$ cat src/rtl/spi_mem_ctrl.sv
// Single-port memory controller sitting between an SPI slave's rx word bus and its tx loader.
// Decodes 2-bit-tagged command words, auto-increments pointers in bursts and hands read data out over a valid/ready pair.
module spi_mem_ctrl #(
    parameter int DATA_W   = 8,
    parameter int ADDR_W   = 8,
    parameter bit AUTO_INC = 1'b1
) (
    input  logic              clk,
    input  logic              rst_n,
    input  logic              rx_valid,
    input  logic [DATA_W+1:0] din,
    input  logic              tx_ready,
    output logic [DATA_W-1:0] dout,
    output logic              tx_valid,
    output logic              cmd_err,
    output logic [ADDR_W-1:0] wr_addr,
    output logic [ADDR_W-1:0] rd_addr
);

    localparam logic [1:0] CMD_WR_ADDR = 2'b00;
    localparam logic [1:0] CMD_WR_DATA = 2'b01;
    localparam logic [1:0] CMD_RD_ADDR = 2'b10;
    localparam logic [1:0] CMD_RD_DATA = 2'b11;
    localparam int         DEPTH       = 1 << ADDR_W;

    typedef enum logic {IDLE, HOLD} state_t;

    state_t            state;
    logic [DATA_W-1:0] mem [0:DEPTH-1];
    logic [ADDR_W-1:0] wr_ptr;
    logic [ADDR_W-1:0] rd_ptr;
    logic [1:0]        cmd;
    logic [ADDR_W-1:0] addr;
    logic [DATA_W-1:0] payload;
    logic              rd_req;
    logic              rd_accept;

    assign cmd     = din[DATA_W+1:DATA_W];
    assign payload = din[DATA_W-1:0];
    assign addr    = din[ADDR_W-1:0];
    assign wr_addr = wr_ptr;
    assign rd_addr = rd_ptr;

    // A read is taken when nothing is pending, or when the pending word is consumed this same cycle.
    assign rd_req    = rx_valid && (cmd == CMD_RD_DATA);
    assign rd_accept = rd_req && ((state == IDLE) || tx_ready);

    // Memory array has no reset so its contents survive rst_n.
    always_ff @(posedge clk) begin
        if (rx_valid && (cmd == CMD_WR_DATA))
            mem[wr_ptr] <= payload;
    end

    always_ff @(posedge clk or negedge rst_n) begin
        if (!rst_n) begin
            state    <= IDLE;
            dout     <= '0;
            tx_valid <= 1'b0;
            cmd_err  <= 1'b0;
            wr_ptr   <= '0;
            rd_ptr   <= '0;
        end else begin
            cmd_err <= 1'b0;

            if (rx_valid) begin
                case (cmd)
                    CMD_WR_ADDR: wr_ptr <= addr;
                    CMD_WR_DATA: if (AUTO_INC) wr_ptr <= wr_ptr + ADDR_W'(1);
                    CMD_RD_ADDR: rd_ptr <= addr;
                    default: ;
                endcase
            end

            if (rd_accept && AUTO_INC)
                rd_ptr <= rd_ptr + ADDR_W'(1);

            case (state)
                IDLE: begin
                    if (rd_accept) begin
                        dout     <= mem[rd_ptr];
                        tx_valid <= 1'b1;
                        state    <= HOLD;
                    end
                end
                HOLD: begin
                    // A read arriving while the consumer stalls is dropped and flagged.
                    if (rd_accept) begin
                        dout <= mem[rd_ptr];
                    end else if (rd_req) begin
                        cmd_err <= 1'b1;
                    end else if (tx_ready) begin
                        tx_valid <= 1'b0;
                        state    <= IDLE;
                    end
                end
                default: state <= IDLE;
            endcase
        end
    end

endmodule

$ cat config.mk
export PLATFORM = asap7
export DESIGN_NAME = spi_mem_ctrl
export DESIGN_NICKNAME = d
export VERILOG_FILES = /design/src/rtl/spi_mem_ctrl.sv
export SDC_FILE = /design/constraint.sdc
export NUM_CORES = 2
export LEC_CHECK = 0
export BUFFER_PORTS_ARGS = -buffer_cell BUFx4_ASAP7_75t_R
export CAP_MARGIN = 5
export CORE_MARGIN = 1.5
export CORE_UTILIZATION = 57
export CORNER = TC
export CTS_CLUSTER_DIAMETER = 8
export DETAILED_ROUTE_END_ITERATION = 16
export HOLD_SLACK_MARGIN = 2.0
export PLACE_DENSITY = 0.79
export SYNTH_ARGS = -nofsm -noshare
export SYNTH_HDL_FRONTEND = slang
export SYNTH_SLANG_ARGS = --single-unit
$ cat constraint.sdc
# times in ps, capacitances in fF
create_clock -name clk -period 340 [get_ports clk]
set_input_delay 34 -clock clk [delete_from_list [all_inputs] [get_ports clk]]
set_output_delay 34 -clock clk [all_outputs]
set_load 1 [all_outputs]
==> impl_results.rst <==
.. list-table::
   :header-rows: 1

   * - Metric
     - Value
   * - Post-Syn Instances
     - 10600
   * - Number of clock sinks
     - 2075
   * - Antenna cells
     - 0
   * - Crit path max fanout
     - 99
   * - Average size of a mapped cell
     - 0.132 um2
   * - Worst voltage drop across the vdd grid
     - 0.00681 V
   * - Worst hold margin
     - 27.7 ps
   * - Cell taking the most area after synthesis
     - DFFHQNx1_ASAP7_75t_R
   * - Worst-case hold path end point
     - rd_addr[6]$_DFFE_PN0P_
   * - Share of synthesized area occupied by flip-flops and latches
     - 43.3%
   * - Biggest cell delay along the critical path
     - 61 ps
   * - Cell types occupying the most area after synthesis
     - DFFHQNx1_ASAP7_75t_R, AO21x1_ASAP7_75t_R, NOR2x1_ASAP7_75t_R, BUFx2_ASAP7_75t_R, OA211x2_ASAP7_75t_R
   * - Failing checks
     - setup timing
   * - Placeable core region
     - 2450 um2
   * - IO Port Bufs
     - 39
   * - Crit path DAT
     - 555 ps
   * - Filler Cell Count
     - 11000
   * - TritonCTS clock tree
     - done
   * - Total net switching power
     - 5.69 mW
   * - Total of flip-flops plus latches after synthesis
     - 2075
   * - Status
     - complete, but fails checks
   * - Final max-slew violation count
     - 0
   * - Class of the tightest hold or removal check
     - in -> reg
   * - Sequential share of power
     - 42.3%
   * - Crit path setup slack, layout
     - -131 ps
   * - Top-Level Pins
     - 40
   * - Register-to-Register Path Depth
     - 10
   * - End-of-flow core utilization
     - 61.3%
   * - Final wirelength
     - 33.0 mm
   * - Worst hold start
     - tx_ready
   * - Vertical die dimension
     - 52.6 um
   * - Startpoint of the worst setup timing path
     - rd_addr[0]$_DFFE_PN0P_
   * - List of cells traversed by the critical path
     - BUFx6f > BUFx6f > BUFx12f > OR2x2 > OA211x2 > AOI211x1 > OA33x2 > AO221x1 > AO221x1 > AO21x1
   * - Via count of the first global-routing pass
     - 83600
   * - # rows
     - 183
   * - Achievable clock frequency
     - 2120 MHz
   * - Part of the cycle the worst path needs
     - 138%
   * - Routed wirelength normalized by instance count
     - 3.03 um
   * - Cell leakage power
     - 1460 nW
   * - Die outline width
     - 52.6 um
   * - Deepest level of the CTS H-tree
     - 3
   * - Share of post-route cells with drive strength above 1
     - 23.3%
   * - Switching Share
     - 27.7%
   * - Ratio of routed vias to standard cells
     - 8.72
   * - FF-to-FF setup slack
     - -131 ps
   * - Buffer and inverter count on the worst path
     - 3
   * - Unrepaired setup endpoints after global routing
     - true
   * - Fraction of power consumed by combinational cells
     - 22.8%
   * - Maximum number of pins on one net before global-route repair
     - 100
   * - Required time at the worst-slack endpoint
     - 425 ps
   * - Async SR Flop Fraction
     - 1.30%
   * - # Max-Cap Violations
     - 0
   * - Worst Setup Path Type
     - reg -> reg
   * - Minimum clock period
     - 471 ps
   * - Pre-antenna DRT Iters
     - 5
   * - CTS Buf Count
     - 121
   * - Maximum clock insertion buffer count
     - 3
   * - Final cell count without fillers
     - 10900
   * - DRC errors left
     - 0
   * - # placed instances
     - 10600
   * - Post-route ant nets
     - 0
   * - Full die area
     - 2770 um2
   * - Setup violation total in the final timing report
     - 25
   * - Root buffer cell
     - BUFx16f_ASAP7_75t_R
   * - Initial core utilization
     - 57.3%
   * - Layout Area Growth over Synthesis
     - 7.02%
   * - Nets
     - 10400
   * - Hold violation count in the final report
     - 0
   * - Critical Path End Type
     - flip-flop
   * - Insertion delay to the later sink of the worst-skew pair
     - 109 ps
   * - Launch instance of the worst register-to-register path
     - rd_addr[0]$_DFFE_PN0P_
   * - GPL Wtd Cong
     - 0.597
   * - Critical path's top delay family
     - compound AO/OA/AOI/OAI gates
   * - Global-route wire length before repair
     - 48.7 mm
   * - Overall via count from detail_route
     - 95000
   * - Overflow after GRT
     - 0
   * - Global router's overall resource usage
     - 13.7%
   * - Number of DRC markers in iteration 0
     - 2664
   * - Area of the mapped netlist
     - 1400 um2
   * - Critical Path Start Type
     - flip-flop
   * - Number of different library cells in the post-synthesis netlist
     - 35
   * - Clock-pin slew on the worst setup and hold paths
     - 18 ps
   * - RR Endpoint
     - dout[4]$_DFFE_PN0P_
   * - Post-Place Worst Slack
     - -121 ps
   * - Post-synth top flop
     - DFFHQNx1_ASAP7_75t_R
   * - Critical-path top delay cell
     - DFFASRHQNx1_ASAP7_75t_R
   * - Share of the synthesized area in the top cell type
     - 42.6%
   * - Clock network power share
     - 34.9%
   * - Internal
     - 14.8 mW
   * - Slew Limit Headroom
     - 23.9%
   * - Fin Clk Skew
     - 14.7 ps
   * - Transition time at the pin with the least slew margin
     - 243 ps
   * - Setup total negative slack
     - -1094 ps
   * - Most numerous cell in the Yosys netlist
     - AO21x1_ASAP7_75t_R
   * - Count of cells along the worst hold path
     - 5
   * - Synthesis warning total
     - 1
   * - Top post-synthesis cells by count
     - AO21x1_ASAP7_75t_R, DFFHQNx1_ASAP7_75t_R, NOR2x1_ASAP7_75t_R
   * - Detailed-placement wirelength estimate
     - 20.9 mm
   * - Power density over the cells
     - 13700 nW/um2
[worst max-delay path by stage]
stage                               end  cells past startpoint
floorplan           dout[5]$_DFFE_PN0P_                     12
global placement    dout[6]$_DFFE_PN0P_                     10
detailed placement  dout[2]$_DFFE_PN0P_                     11
CTS                 dout[1]$_DFFE_PN0P_                     12
global route        dout[2]$_DFFE_PN0P_                     12
finish              dout[4]$_DFFE_PN0P_                     10
[stage by stage]
stage,power (mW),cell area [um2]
4_1_cts,20.4,1500
6_report,20.5,1500
2_1_floorplan,12.5,1410
5_1_grt,20.9,1500
3_3_place_gp,13.3,1410
3_5_place_dp,13.4,1410
[final cells by class]
type / instances / area, um2 / share of cell area [%]
Inverter: 197 / 9.05 / 0.603
Multi-Input combinational cell: 7216 / 704 / 46.9
Timing Repair inverter: 2 / 0.539 / 0.0359
Clock inverter: 61 / 11.1 / 0.739
Tap cell: 458 / 13.4 / 0.890
Sequential cell: 2075 / 607 / 40.5
Tie cell: 27 / 1.18 / 0.0787
Timing Repair Buffer: 698 / 91.9 / 6.12
Clock buffer: 168 / 63.4 / 4.22
[cell usage in the layout, fill, tap and decap left out, types with 64 or more instances in the layout]
| master | count |
|---|---|
| AO21x1_ASAP7_75t_R | 2354 |
| DFFHQNx1_ASAP7_75t_R | 2048 |
| NOR2x1_ASAP7_75t_R | 2047 |
| OR2x2_ASAP7_75t_R | 515 |
| OA211x2_ASAP7_75t_R | 419 |
| AND2x2_ASAP7_75t_R | 343 |
| BUFx6f_ASAP7_75t_R | 312 |
| NAND2x1_ASAP7_75t_R | 306 |
| OAI21x1_ASAP7_75t_R | 291 |
| AOI211x1_ASAP7_75t_R | 255 |
| BUFx3_ASAP7_75t_R | 213 |
| INVx1_ASAP7_75t_R | 192 |
| AND3x1_ASAP7_75t_R | 192 |
| AO221x1_ASAP7_75t_R | 152 |
| BUFx24_ASAP7_75t_R | 132 |
| OR4x1_ASAP7_75t_R | 82 |
| OA221x2_ASAP7_75t_R | 64 |
[worst register-to-register path, stage delays in order, from the launching register on]
cell and delay [ps]:
DFFASRHQNx1_ASAP7_75t_R 61, BUFx6f_ASAP7_75t_R 27, BUFx6f_ASAP7_75t_R 29, BUFx12f_ASAP7_75t_R 43, OR2x2_ASAP7_75t_R 105, OA211x2_ASAP7_75t_R 36, AOI211x1_ASAP7_75t_R 23, OA33x2_ASAP7_75t_R 37
AO221x1_ASAP7_75t_R 34, AO221x1_ASAP7_75t_R 31, AO21x1_ASAP7_75t_R 19
[flip-flops by register name, indices dropped and copies added, names as in the netlist]
name / count
tx_valid: 1
cmd_err: 1
dout: 8
wr_addr: 8
mem: 2048
rd_addr: 8
state: 1
[routing by layer]
layer  wire (um)  global-route usage, %  vias to the layer above
M1             -                      -                    35500
M2         11300                   32.3                    52100
M3         16200                   28.5                     6960
M4          4740                   3.70                      491
M5           729                   2.21                        8
M6            15                      0                        0
M7             0                      0                        -
[timing repair]
action,4_1_cts,5_1_grt
hold buffers,47,0
resized for setup,139,63
cloned,10,9
endpoints found under the hold margin,468,0
pin swaps,18,18
endpoints found under the setup margin,49,399
setup buffers,9,5
[power groups by stage]
stage | logic [mW] | registers, mW | clock network [mW]
6_report | 4.68 | 8.69 | 7.16
5_1_grt | 4.83 | 8.70 | 7.36
4_1_cts | 4.59 | 8.70 | 7.15
3_5_place_dp | 4.42 | 8.93 | 0
3_3_place_gp | 4.39 | 8.92 | 0
2_1_floorplan | 3.65 | 8.88 | 0
[kinds of logic after synthesis]
family / after synthesis / share of synthesized area (%)
compound gates: 3659 / 27.6
simple gates: 3557 / 22.3
flops: 2075 / 43.3
buf+inv: 1338 / 6.76
other cells: 1 / 0.00312
No activity file was read; power rests on OpenSTA's default activity.
